$ cat src/rtl/q65_bus_pkg.sv
// Shared types and constants for the two-bus fabric arbiter: state encoding,
// side encoding, default turnaround length and the tie-break arbitration rule.
package q65_bus_pkg;

    typedef enum logic [1:0] {
        IDLE  = 2'd0,
        OWN_L = 2'd1,
        OWN_R = 2'd2,
        TURN  = 2'd3
    } state_t;

    localparam logic SIDE_L = 1'b0;
    localparam logic SIDE_R = 1'b1;

    localparam int DEFAULT_TURN_CYCLES = 1;

    // Winner of an arbitration round; on a tie the side that did not own last wins.
    function automatic state_t arb_pick(input logic req_l, input logic req_r,
                                        input logic last_gnt);
        state_t pick;
        pick = IDLE;
        if (req_l && req_r) begin
            pick = (last_gnt == SIDE_L) ? OWN_R : OWN_L;
        end else if (req_l) begin
            pick = OWN_L;
        end else if (req_r) begin
            pick = OWN_R;
        end
        return pick;
    endfunction

endpackage

$ cat src/rtl/q65_turn_timer.sv
// Turnaround down-counter for tristate buses. Held at its load value while
// load is high; counts down otherwise and flags done at terminal count zero.
// A CYCLES of 0 behaves as 1 so there is always at least one dead cycle.
module q65_turn_timer
    import q65_bus_pkg::*;
#(
    parameter int CYCLES = DEFAULT_TURN_CYCLES
) (
    input  logic clk,
    input  logic reset,
    input  logic load,
    output logic done
);

    localparam int EFF = (CYCLES < 1) ? 1 : CYCLES;
    localparam int W   = (EFF > 1) ? $clog2(EFF) : 1;
    localparam logic [W-1:0] LOAD_VAL = W'(EFF - 1);

    logic [W-1:0] cnt;

    // Preload outside the dead window, then count down to terminal zero.
    always_ff @(posedge clk) begin
        if (reset) begin
            cnt <= '0;
        end else if (load) begin
            cnt <= LOAD_VAL;
        end else if (cnt != '0) begin
            cnt <= cnt - W'(1);
        end
    end

    assign done = (cnt == '0);

endmodule

$ cat src/rtl/q65_bus_arbiter.sv
// Owner arbiter for the busL / busR / bridge fabric. Grants one side at a time,
// inserts TURN_CYCLES dead cycles between owners, round-robin on ties, and can
// preempt a holder after MAX_HOLD cycles when the other side is waiting.
// Optional statistics and invariant checker: define Q65_ARB_STATS_EN.
//
//   state | meaning
//   IDLE  | no owner, no request pending
//   OWN_L | left owns busL, pass12 follows xferL
//   OWN_R | right owns busR, pass21 follows xferR
//   TURN  | dead turnaround, all enables low
module q65_bus_arbiter
    import q65_bus_pkg::*;
#(
    parameter int TURN_CYCLES = DEFAULT_TURN_CYCLES,
    parameter int MAX_HOLD    = 0,
    parameter int HOLD_W      = 8
) (
    input  logic        clk,
    input  logic        reset,
    input  logic        reqL,
    input  logic        xferL,
    input  logic        reqR,
    input  logic        xferR,
    output logic        gntL,
    output logic        gntR,
    output logic        pass12,
    output logic        pass21,
    output logic        preempt,
    output logic        busy
`ifdef Q65_ARB_STATS_EN
    ,
    output logic [15:0] grantCntL,
    output logic [15:0] grantCntR,
    output logic        contention
`endif
);

    localparam bit PREEMPT_EN = (MAX_HOLD != 0);
    localparam logic [HOLD_W-1:0] HOLD_LAST = PREEMPT_EN ? HOLD_W'(MAX_HOLD - 1) : '0;
    // The counter parks at the preemption point so a competitor arriving late
    // in a long solo hold still ends it on the next cycle.
    localparam logic [HOLD_W-1:0] HOLD_SAT  = PREEMPT_EN ? HOLD_LAST : '1;

    state_t            state;
    state_t            pick;
    logic              last_gnt;
    logic [HOLD_W-1:0] hold_cnt;
    logic              turn_load;
    logic              turn_done;

    assign pick      = arb_pick(reqL, reqR, last_gnt);
    assign turn_load = (state != TURN);

    q65_turn_timer #(
        .CYCLES (TURN_CYCLES)
    ) u_turn_timer (
        .clk   (clk),
        .reset (reset),
        .load  (turn_load),
        .done  (turn_done)
    );

    // Ownership FSM with all enables registered.
    always_ff @(posedge clk) begin
        if (reset) begin
            state    <= IDLE;
            last_gnt <= SIDE_R;
            hold_cnt <= '0;
            gntL     <= 1'b0;
            gntR     <= 1'b0;
            pass12   <= 1'b0;
            pass21   <= 1'b0;
            preempt  <= 1'b0;
            busy     <= 1'b0;
        end else begin
            preempt <= 1'b0;
            case (state)
                IDLE, TURN: begin
                    if (state == IDLE || turn_done) begin
                        state    <= pick;
                        gntL     <= (pick == OWN_L);
                        gntR     <= (pick == OWN_R);
                        pass12   <= (pick == OWN_L) && xferL;
                        pass21   <= (pick == OWN_R) && xferR;
                        busy     <= (pick != IDLE);
                        hold_cnt <= '0;
                        if (pick == OWN_L) last_gnt <= SIDE_L;
                        if (pick == OWN_R) last_gnt <= SIDE_R;
                    end else begin
                        gntL   <= 1'b0;
                        gntR   <= 1'b0;
                        pass12 <= 1'b0;
                        pass21 <= 1'b0;
                        busy   <= 1'b1;
                    end
                end
                OWN_L: begin
                    if (!reqL || (PREEMPT_EN && reqR && hold_cnt == HOLD_LAST)) begin
                        state   <= TURN;
                        gntL    <= 1'b0;
                        pass12  <= 1'b0;
                        preempt <= reqL;
                    end else begin
                        pass12   <= xferL;
                        last_gnt <= SIDE_L;
                        if (hold_cnt != HOLD_SAT) hold_cnt <= hold_cnt + HOLD_W'(1);
                    end
                    gntR   <= 1'b0;
                    pass21 <= 1'b0;
                    busy   <= 1'b1;
                end
                OWN_R: begin
                    if (!reqR || (PREEMPT_EN && reqL && hold_cnt == HOLD_LAST)) begin
                        state   <= TURN;
                        gntR    <= 1'b0;
                        pass21  <= 1'b0;
                        preempt <= reqR;
                    end else begin
                        pass21   <= xferR;
                        last_gnt <= SIDE_R;
                        if (hold_cnt != HOLD_SAT) hold_cnt <= hold_cnt + HOLD_W'(1);
                    end
                    gntL   <= 1'b0;
                    pass12 <= 1'b0;
                    busy   <= 1'b1;
                end
                default: begin
                    state  <= IDLE;
                    gntL   <= 1'b0;
                    gntR   <= 1'b0;
                    pass12 <= 1'b0;
                    pass21 <= 1'b0;
                    busy   <= 1'b0;
                end
            endcase
        end
    end

`ifdef Q65_ARB_STATS_EN
    localparam int TURN_EFF = (TURN_CYCLES < 1) ? 1 : TURN_CYCLES;
    localparam logic [15:0] QUIET_MIN = 16'(TURN_EFF);

    logic        prev_l;
    logic        prev_r;
    logic [15:0] quiet_cnt;
    logic        any_now;
    logic        any_prev;
    logic        violation;

    assign any_now  = gntL | gntR;
    assign any_prev = prev_l | prev_r;
    // Checks the registered enables: exclusivity, bridge implies grant, and
    // enough dead cycles between one owner releasing and the next rising.
    assign violation = (gntL && gntR) || (pass12 && !gntL) || (pass21 && !gntR)
                    || (pass12 && pass21)
                    || (prev_l && !gntL && gntR) || (prev_r && !gntR && gntL)
                    || (any_now && !any_prev && quiet_cnt < QUIET_MIN);

    // Grant-entry counters and sticky contention flag.
    always_ff @(posedge clk) begin
        if (reset) begin
            prev_l     <= 1'b0;
            prev_r     <= 1'b0;
            quiet_cnt  <= QUIET_MIN;
            grantCntL  <= '0;
            grantCntR  <= '0;
            contention <= 1'b0;
        end else begin
            prev_l <= gntL;
            prev_r <= gntR;
            if (gntL && !prev_l) grantCntL <= grantCntL + 16'd1;
            if (gntR && !prev_r) grantCntR <= grantCntR + 16'd1;
            if (any_prev && !any_now) begin
                quiet_cnt <= 16'd1;
            end else if (!any_now && quiet_cnt < QUIET_MIN) begin
                quiet_cnt <= quiet_cnt + 16'd1;
            end
            if (violation) contention <= 1'b1;
        end
    end
`endif

endmodule

$ cat config.mk
export PLATFORM = ihp-sg13g2
export DESIGN_NAME = q65_bus_arbiter
export DESIGN_NICKNAME = d
export VERILOG_FILES = /design/src/rtl/q65_bus_pkg.sv /design/src/rtl/q65_turn_timer.sv /design/src/rtl/q65_bus_arbiter.sv
export SDC_FILE = /design/constraint.sdc
export NUM_CORES = 1
export LEC_CHECK = 0
export BUFFER_PORTS_ARGS = -buffer_cell sg13g2_buf_4
export CORE_AREA = 25 25 88 91
export DETAILED_ROUTE_END_ITERATION = 7
export DIE_AREA = 0 0 113 116
export GPL_TIMING_DRIVEN = 0
export PLACE_DENSITY = 0.49
export SKIP_CTS_REPAIR_TIMING = 1
export SYNTH_ARGS = -nofsm -noshare
export SYNTH_HDL_FRONTEND = slang
export SYNTH_SLANG_ARGS = --single-unit
export TNS_END_PERCENT = 100
$ cat constraint.sdc
create_clock -name clk -period 1.4 [get_ports clk]
set_input_delay 0.28 -clock clk [delete_from_list [all_inputs] [get_ports clk]]
set_output_delay 0.28 -clock clk [all_outputs]
set_load 0.01 [all_outputs]
==> results.sh, run 1 <==
export IMPL_status="complete, no violations"
export IMPL_finalNetCount=78
export IMPL_post_route_min_period_ns=0.8514
export IMPL_reg2reg_to="gntR"
export IMPL_yosysWarnings=1
export IMPL_hp_class="in -> reg"
export IMPL_final_fill_count=294
export IMPL_fp_dieArea_mm2=0.01311
export IMPL_critPathMaxFanout=6
export IMPL_drt_pre_antenna_iters=2
export IMPL_num_vias=354
export IMPL_routed_wl_um=1444
export IMPL_min_from="xferR"
export IMPL_fin_setup_tns_ns=0
export IMPL_place_gp_congestion=0.4659
export IMPL_drt_iter0_drc=34
export IMPL_crit_required_ns=1.43
export IMPL_drv_fanout=0
export IMPL_leakage_uw=0.1857
export IMPL_initial_core_util=0.2018
export IMPL_critPathKind="reg -> reg"
export IMPL_powerDensity_mw_per_mm2=526.2
export IMPL_r2r_cells=4
export IMPL_max_vdd_ir_drop_uv=2352
export IMPL_grt_start_max_net_pins=9
export IMPL_multi_input_area_um2=319.3
export IMPL_drc=0
export IMPL_fin_area_mm2=0.001052
export IMPL_grt_use_metal3=0.02996
export IMPL_slew_violations=0
export IMPL_rsz0062_at_grt="false"
export IMPL_num_rows=17
export IMPL_crit_chain="nand2b_1 -> a21oi_1 -> o21ai_1 -> nor3_1"
export IMPL_start_kind="flip-flop"
export IMPL_grt_pass1_wl_um=2361
export IMPL_grt_overflow=0
export IMPL_drv_cap=0
export IMPL_cts_made_buffers=3
export IMPL_clk_pin_slew_ns=0.06
export IMPL_rrSetupSlack_ns=0.55
export IMPL_ant_nets=0
export IMPL_insertedDiodeCount=0
export IMPL_nWellTaps=0
export IMPL_avgSynthCellArea_um2=16.86
export IMPL_grt_busiest_layer="Metal2"
export IMPL_fp_dieW_um=113
export IMPL_grt_usage=0.01753
export IMPL_regArea_um2=440.9
export IMPL_synth_seq_cells=9
export IMPL_final_period_utilization=0.6082
export IMPL_port_buffers=10
export IMPL_setup_viol_count_final=0
export IMPL_core_area_mm2=0.004010
export IMPL_end_kind="flip-flop"
export IMPL_clock_sinks=9
export IMPL_synth_area_um2=809.2
export IMPL_max_freq_mhz=1174
export IMPL_critical_path_max_stage_delay_ns=0.26
export IMPL_cts_buffer_depth=2
export IMPL_placed_cell_area_mm2=0.001020
export IMPL_syn_inst=48
export IMPL_cts_tree="built"
export IMPL_drive_gt1_frac=0.2113
export IMPL_hold_viol=0
export IMPL_htreeDepth=1
export IMPL_use_metal2=0.04114
export IMPL_cts_root_buf="buf_2"
export IMPL_die_h_um=116
export IMPL_finClkSkew_ns=0.003682
export IMPL_antenna_found_initial=0
export IMPL_crit_slowest_cell="dfrbpq_1"
export IMPL_relSlewSlack=0.9318
export IMPL_cp_data_arrival_time_ns=0.88
export IMPL_critPathLaunch="state[1]"
export IMPL_critPathCapture="gntR"
export IMPL_viasPerCell=4.986
export IMPL_drt_wirelength_per_cell_um=20.34
export IMPL_yosysUniqueCellTypes=21
export IMPL_crit_reg2reg_launch="state[1]"
export IMPL_tightest_slew_ns=0.1710
export IMPL_top_level_ports=12
export IMPL_ys_seq_area_frac=0.5449
export IMPL_syn_to_final_growth_pct=30.04
export IMPL_globalRoutemetal4Util=0
export IMPL_grt_pass1_vias=385
export IMPL_clk_latency_ns=0.16
[worst min-delay path by stage]
stage / to / cells after the start
finish: pass21 / 3
global route: pass21 / 3
CTS: pass21 / 3
detailed placement: gntL / 2
global placement: gntL / 2
floorplan: gntL / 2
[where the power goes]
part           switching, µW  internal (µW)
clock                   58.1           44.8
combinational           34.4           37.1
sequential              12.9            366
[critical path: cells and delay by family, from the launching register on]
family,cells,cell delay [ns]
AO/OA/AOI/OAI,2,0.22
flip-flops,1,0.26
AND/OR/NAND/NOR,2,0.25
[registers in the layout, indices dropped and copies added, names as in the netlist]
| name | cells |
|---|---|
| pass21 | 1 |
| gntR | 1 |
| busy | 1 |
| state | 2 |
| u_turn_timer.cnt | 1 |
| gntL | 1 |
| last_gnt | 1 |
| pass12 | 1 |
[area by class of cell]
type / instances / share of cell area
tie: 11 / 0.07586
sequential: 9 / 0.4190
buffer: 1 / 0.006897
inverter: 5 / 0.02586
clock inverter: 1 / 0.005172
timing repair buffer: 10 / 0.1379
multi-input combinational: 31 / 0.3034
clock buffer: 3 / 0.02586
[cells in the final DEF, fill, tap and decap left out, types with 2 or more instances in the layout]
master / synthesis / final
nor3_1: 4 / 4
nand2_1: 3 / 3
tiehi: 1 / 9
buf_4: 0 / 10
nand2b_1: 2 / 2
inv_1: 5 / 6
dfrbpq_1: 9 / 9
mux2_1: 2 / 2
nor2_1: 2 / 2
o21ai_1: 3 / 3
buf_2: 0 / 3
a21oi_1: 5 / 5
tielo: 1 / 2
a221oi_1: 2 / 2
[metal layers]
layer   vias to the layer above  routed length [µm]
Metal1                      206                   -
Metal2                      144                 826
Metal3                        4                 612
Metal4                        0                   6
Metal5                        -                   0
[Yosys cell counts]
master    number  area share
nor2b_2        1       0.016
tielo          1      0.0090
tiehi          1      0.0090
o21ai_1        3       0.034
or2_1          1       0.011
buf_1          1      0.0090
dfrbpq_1       9        0.54
inv_1          5       0.034
nand2_1        3       0.027
nand2b_1       2       0.022
a22oi_1        1       0.013
nor2b_1        1       0.011
a21o_1         1       0.016
a221oi_1       2       0.036
nor3_1         4       0.045
nor2_1         2       0.018
nand3b_1       1       0.016
a21oi_2        1       0.018
nand3_1        1       0.011
a21oi_1        5       0.056
mux2_1         2       0.045
[cell families (layout without fill, tap and decap cells)]
group           count (synthesis)  count (layout)  synth area share
compound gates                 13              13            0.1726
buf+inv                         6              20           0.04260
flops                           9               9            0.5449
mux                             2               2           0.04485
other cells                     2              11           0.01794
simple gates                   16              16            0.1771
[metrics by stage]
step                hold WS, ns  total power (µW)  setup slack [ns]  cells  utilization
floorplan                0.3014             424.1            0.6055     57            -
global placement         0.3020             456.5            0.3937     67       0.2543
detailed placement       0.3051             456.3            0.4098     67       0.2543
CTS                      0.2572             560.0            0.5431     71       0.2624
global route             0.2434             584.9            0.4803     71       0.2624
finish                   0.2652             553.7            0.5486     71       0.2624
Note: power is estimated with default switching activity, not from simulation.
==> run 2: changes to the inputs <==
Clock period 1.4 ns to 0.9 ns, I/O delays scaled along.
==> results.sh, run 2 (synthesis gave the netlist of run 1 again) <==
export IMPL_setup_viol_count_final=0
export IMPL_leakage_uw=0.1858
export IMPL_cts_root_buf="buf_2"
export IMPL_critPathKind="reg -> reg"
export IMPL_drv_cap=0
export IMPL_ant_nets=0
export IMPL_start_kind="flip-flop"
export IMPL_max_vdd_ir_drop_uv=3657
export IMPL_max_freq_mhz=1236
export IMPL_num_rows=17
export IMPL_grt_start_max_net_pins=9
export IMPL_drt_pre_antenna_iters=2
export IMPL_antenna_found_initial=0
export IMPL_drive_gt1_frac=0.2254
export IMPL_core_area_mm2=0.004010
export IMPL_htreeDepth=1
export IMPL_fp_dieArea_mm2=0.01311
export IMPL_final_period_utilization=0.8989
export IMPL_die_h_um=116
export IMPL_fin_area_mm2=0.001054
export IMPL_cp_data_arrival_time_ns=0.83
export IMPL_tightest_slew_ns=0.1716
export IMPL_nWellTaps=0
export IMPL_cts_buffer_depth=2
export IMPL_relSlewSlack=0.9316
export IMPL_status="complete, no violations"
export IMPL_worst_hold_slack_ns=0.1655
export IMPL_fp_dieW_um=113
export IMPL_critPathMaxFanout=5
export IMPL_critical_path_max_stage_delay_ns=0.24
export IMPL_crit_required_ns=0.93
export IMPL_routed_wl_um=1450
export IMPL_port_buffers=10
export IMPL_initial_core_util=0.2018
export IMPL_hold_viol=0
export IMPL_powerDensity_mw_per_mm2=818.8
export IMPL_clock_sinks=9
export IMPL_end_kind="flip-flop"
export IMPL_cts_made_buffers=3
export IMPL_drt_wirelength_per_cell_um=20.42
export IMPL_crit_buf_inv=1
export IMPL_finClkSkew_ns=0.003836
export IMPL_clk_pin_slew_ns=0.06
export IMPL_cts_tree="built"
export IMPL_syn_to_final_growth_pct=30.27
export IMPL_placed_cell_area_mm2=0.001020
export IMPL_final_fill_count=293
export IMPL_num_vias=355
export IMPL_drc=0
export IMPL_grt_pass1_wl_um=2361
export IMPL_viasPerCell=5.000
export IMPL_regMostFlops="state"
export IMPL_insertedDiodeCount=0
export IMPL_clk_latency_ns=0.16
export IMPL_rsz0062_at_grt="false"
export IMPL_slew_violations=0
export IMPL_post_route_min_period_ns=0.8090
export IMPL_grt_overflow=0
export IMPL_grt_pass1_vias=385
export IMPL_crit_chain="inv_1 -> a21o_1 -> mux2_1 -> a221oi_1"
export IMPL_drv_fanout=0
export IMPL_largest_reg_flops=2
export IMPL_drt_iter0_drc=33
export IMPL_place_gp_congestion=0.4659
export IMPL_grt_usage=0.01753
export IMPL_hp_class="in -> reg"
export IMPL_finalNetCount=78
export IMPL_worst_path_dominant_cell_family="flip-flops"
export IMPL_mostFrequentLayoutCells="buf_4 (10), tiehi (9), dfrbpq_1 (8)"
export IMPL_final_common_cell="buf_4"
export IMPL_top_level_ports=12
export IMPL_crit_slowest_cell="dfrbpq_1"
==> run 2: worst min-delay path, cell delays in order <==
cell,delay [ns]
buf_4,0.06
inv_1,0.03
nor3_1,0.03
==> run 2: metal layers <==
layer   vias up  track usage  routed length [µm]
Metal3        2      0.02996                 613
Metal4        0            0                   2
Metal1      207            -                   -
Metal5        -            0                   0
Metal2      146      0.04114                 835
==> run 2: area by class of cell <==
type	count	area (µm²)	share of cell area
sequential	9	442.7	0.4200
timing repair buffer	10	145.2	0.1377
clock buffer	3	27.22	0.02582
inverter	5	27.22	0.02582
tie	11	79.83	0.07573
buffer	1	7.258	0.006885
clock inverter	1	5.443	0.005163
multi-input combinational	31	319.3	0.3029
==> run 2: worst paths after layout <==
check,startpoint,end,slack [ns],depth (start not counted)
min,xferR,pass21,0.17,3
max,last_gnt,state[0],0.09,4
min reg2reg,gntL,gntL,0.31,2
max reg2reg,last_gnt,state[0],0.09,4
==> run 2: report_power, final <==
group | internal [µW] | switching (µW) | total (µW)
clock | 69.7 | 90.1 | 160
sequential | 571 | 20.3 | 591
combinational | 58.0 | 53.9 | 112
total | 699 | 164 | 863
==> run 2: through the flow <==
| stage | setup WS [ns] | power, µW | cells | util | TNS (ns) |
|---|---|---|---|---|---|
| floorplan | 0.1726 | 659.7 | 57 | - | 0 |
| global placement | -0.006308 | 710.2 | 67 | 0.2543 | -0.006308 |
| detailed placement | 0.009790 | 709.8 | 67 | 0.2543 | 0 |
| CTS | 0.04312 | 871.1 | 71 | 0.2624 | 0 |
| global route | 0.006784 | 911.3 | 71 | 0.2629 | 0 |
| finish | 0.09097 | 863.2 | 71 | 0.2629 | 0 |
==> run 3: changes to the inputs <==
Clock period 0.9 ns to 0.8 ns, I/O delays scaled along.
==> results.sh, run 3 (synthesis gave the netlist of run 1 again) <==
export IMPL_place_gp_congestion=0.4659
export IMPL_crit_chain="nand2b_1 -> a21oi_2 -> o21ai_1 -> buf_1 -> nor3_2"
export IMPL_hold_viol=0
export IMPL_p_total_uw=995.2
export IMPL_drt_pre_antenna_iters=4
export IMPL_r2r_cells=5
export IMPL_relSlewSlack=0.9414
export IMPL_cp_depth=5
export IMPL_layout_setup_ws_ns=-0.01535
export IMPL_antenna_found_initial=0
export IMPL_worst_path_dominant_cell_family="flip-flops"
export IMPL_wl_metal4_um=46
export IMPL_finClkSkew_ns=0.006127
export IMPL_insertedDiodeCount=0
export IMPL_die_h_um=116
export IMPL_syn_to_final_growth_pct=38.57
export IMPL_tightest_slew_ns=0.1470
export IMPL_drive_gt1_frac=0.2564
export IMPL_htreeDepth=1
export IMPL_powerDensity_mw_per_mm2=887.5
export IMPL_clk_latency_ns=0.16
export IMPL_end_kind="flip-flop"
export IMPL_setup_viol_count_final=4
export IMPL_p_clk_frac=0.183
export IMPL_fp_dieW_um=113
export IMPL_wl_metal2_um=908
export IMPL_clk_pin_slew_ns=0.06
export IMPL_start_kind="flip-flop"
export IMPL_power_frac_seq=0.670
export IMPL_cts_root_buf="buf_2"
export IMPL_mostFrequentLayoutCells="buf_4 (10), tiehi (9), buf_1 (8)"
export IMPL_cts_made_buffers=3
export IMPL_crit_buf_inv=1
export IMPL_critical_path_max_stage_delay_ns=0.23
export IMPL_wl_metal3_um=622
export IMPL_ant_nets=0
export IMPL_final_period_utilization=1.019
export IMPL_post_route_min_period_ns=0.8154
export IMPL_nWellTaps=0
export IMPL_final_common_cell="buf_4"
export IMPL_crit_slowest_cell="dfrbpq_2"
export IMPL_drv_fanout=0
export IMPL_critPathKind="reg -> reg"
export IMPL_num_rows=17
export IMPL_crit_required_ns=0.84
export IMPL_largest_reg_flops=2
export IMPL_status="finished with violations"
export IMPL_finalNetCount=85
export IMPL_leakage_uw=0.1821
export IMPL_initial_core_util=0.2018
export IMPL_rsz0062_at_grt="true"
export IMPL_grt_pass1_vias=385
export IMPL_place_ws_ns=-0.07021
export IMPL_fin_setup_tns_ns=-0.05101
export IMPL_drv_cap=0
export IMPL_regMostFlops="state"
export IMPL_drc=0
export IMPL_clock_sinks=9
export IMPL_grt_start_max_net_pins=9
export IMPL_violations="setup timing"
export IMPL_hp_class="in -> reg"
export IMPL_num_vias=383
export IMPL_cts_buffer_depth=2
export IMPL_max_freq_mhz=1226
export IMPL_grt_pass1_wl_um=2361
export IMPL_max_vdd_ir_drop_uv=7183
export IMPL_port_buffers=10
export IMPL_viasPerCell=4.910
export IMPL_switching_share=0.1965
export IMPL_routed_wl_um=1576
export IMPL_core_area_mm2=0.004010
export IMPL_drt_wirelength_per_cell_um=20.21
export IMPL_hold_depth=3
export IMPL_grt_usage=0.01753
export IMPL_cp_data_arrival_time_ns=0.85
export IMPL_p_comb_frac=0.146
export IMPL_critPathMaxFanout=6
export IMPL_grt_overflow=0
export IMPL_power_switching_uw=195.6
export IMPL_slew_violations=0
export IMPL_top_level_ports=12
export IMPL_drt_iter0_drc=17
export IMPL_cts_tree="built"
export IMPL_cellInternalPower_uw=799.4
export IMPL_fp_dieArea_mm2=0.01311
-- run 3: area by class of cell --
| cell class | instances | area [µm²] |
|---|---|---|
| Buffer | 1 | 7.258 |
| Clock buffer | 3 | 27.22 |
| Clock inverter | 1 | 5.443 |
| Fill cell | 293 | 2889 |
| Inverter | 5 | 27.22 |
| Multi-Input combinational cell | 31 | 332.0 |
| Sequential cell | 9 | 446.3 |
| Tie cell | 11 | 79.83 |
| Timing Repair Buffer | 17 | 196.0 |
-- run 3: worst min-delay path: stages --
cell and delay [ns]:
buf_4 0.06, nand2b_1 0.03, a21oi_1 0.03
-- run 3: worst paths after layout --
check | start | to | slack [ns]
max | state[1] | pass21 | -0.02
min | xferL | pass12 | 0.15
max reg2reg | state[1] | pass21 | -0.02
min reg2reg | gntL | gntL | 0.31
-- run 3: metrics by stage --
stage / hold slack [ns] / area [µm²] / std cells / util
6_report: 0.1483 / 1121 / 78 / 0.2796
2_1_floorplan: 0.2127 / 874.5 / 57 / -
3_3_place_gp: 0.3020 / 1020 / 67 / 0.2543
3_5_place_dp: 0.3051 / 1020 / 67 / 0.2543
5_1_grt: 0.1265 / 1121 / 78 / 0.2796
4_1_cts: 0.1372 / 1052 / 71 / 0.2624
-- run 3: per-layer routing --
metal   up-vias  share of wire  track usage
Metal2      150           0.58      0.04114
Metal3       12           0.39      0.02996
Metal1      221              -            -
Metal5        -              0            0
Metal4        0          0.029            0
-- run 3: power groups by stage --
stage,logic [µW],registers (µW),clock network [µW]
CTS,126,663,191
global route,164,669,216
detailed placement,125,673,0
global placement,125,674,0
floorplan,71.5,671,0
finish,146,667,183
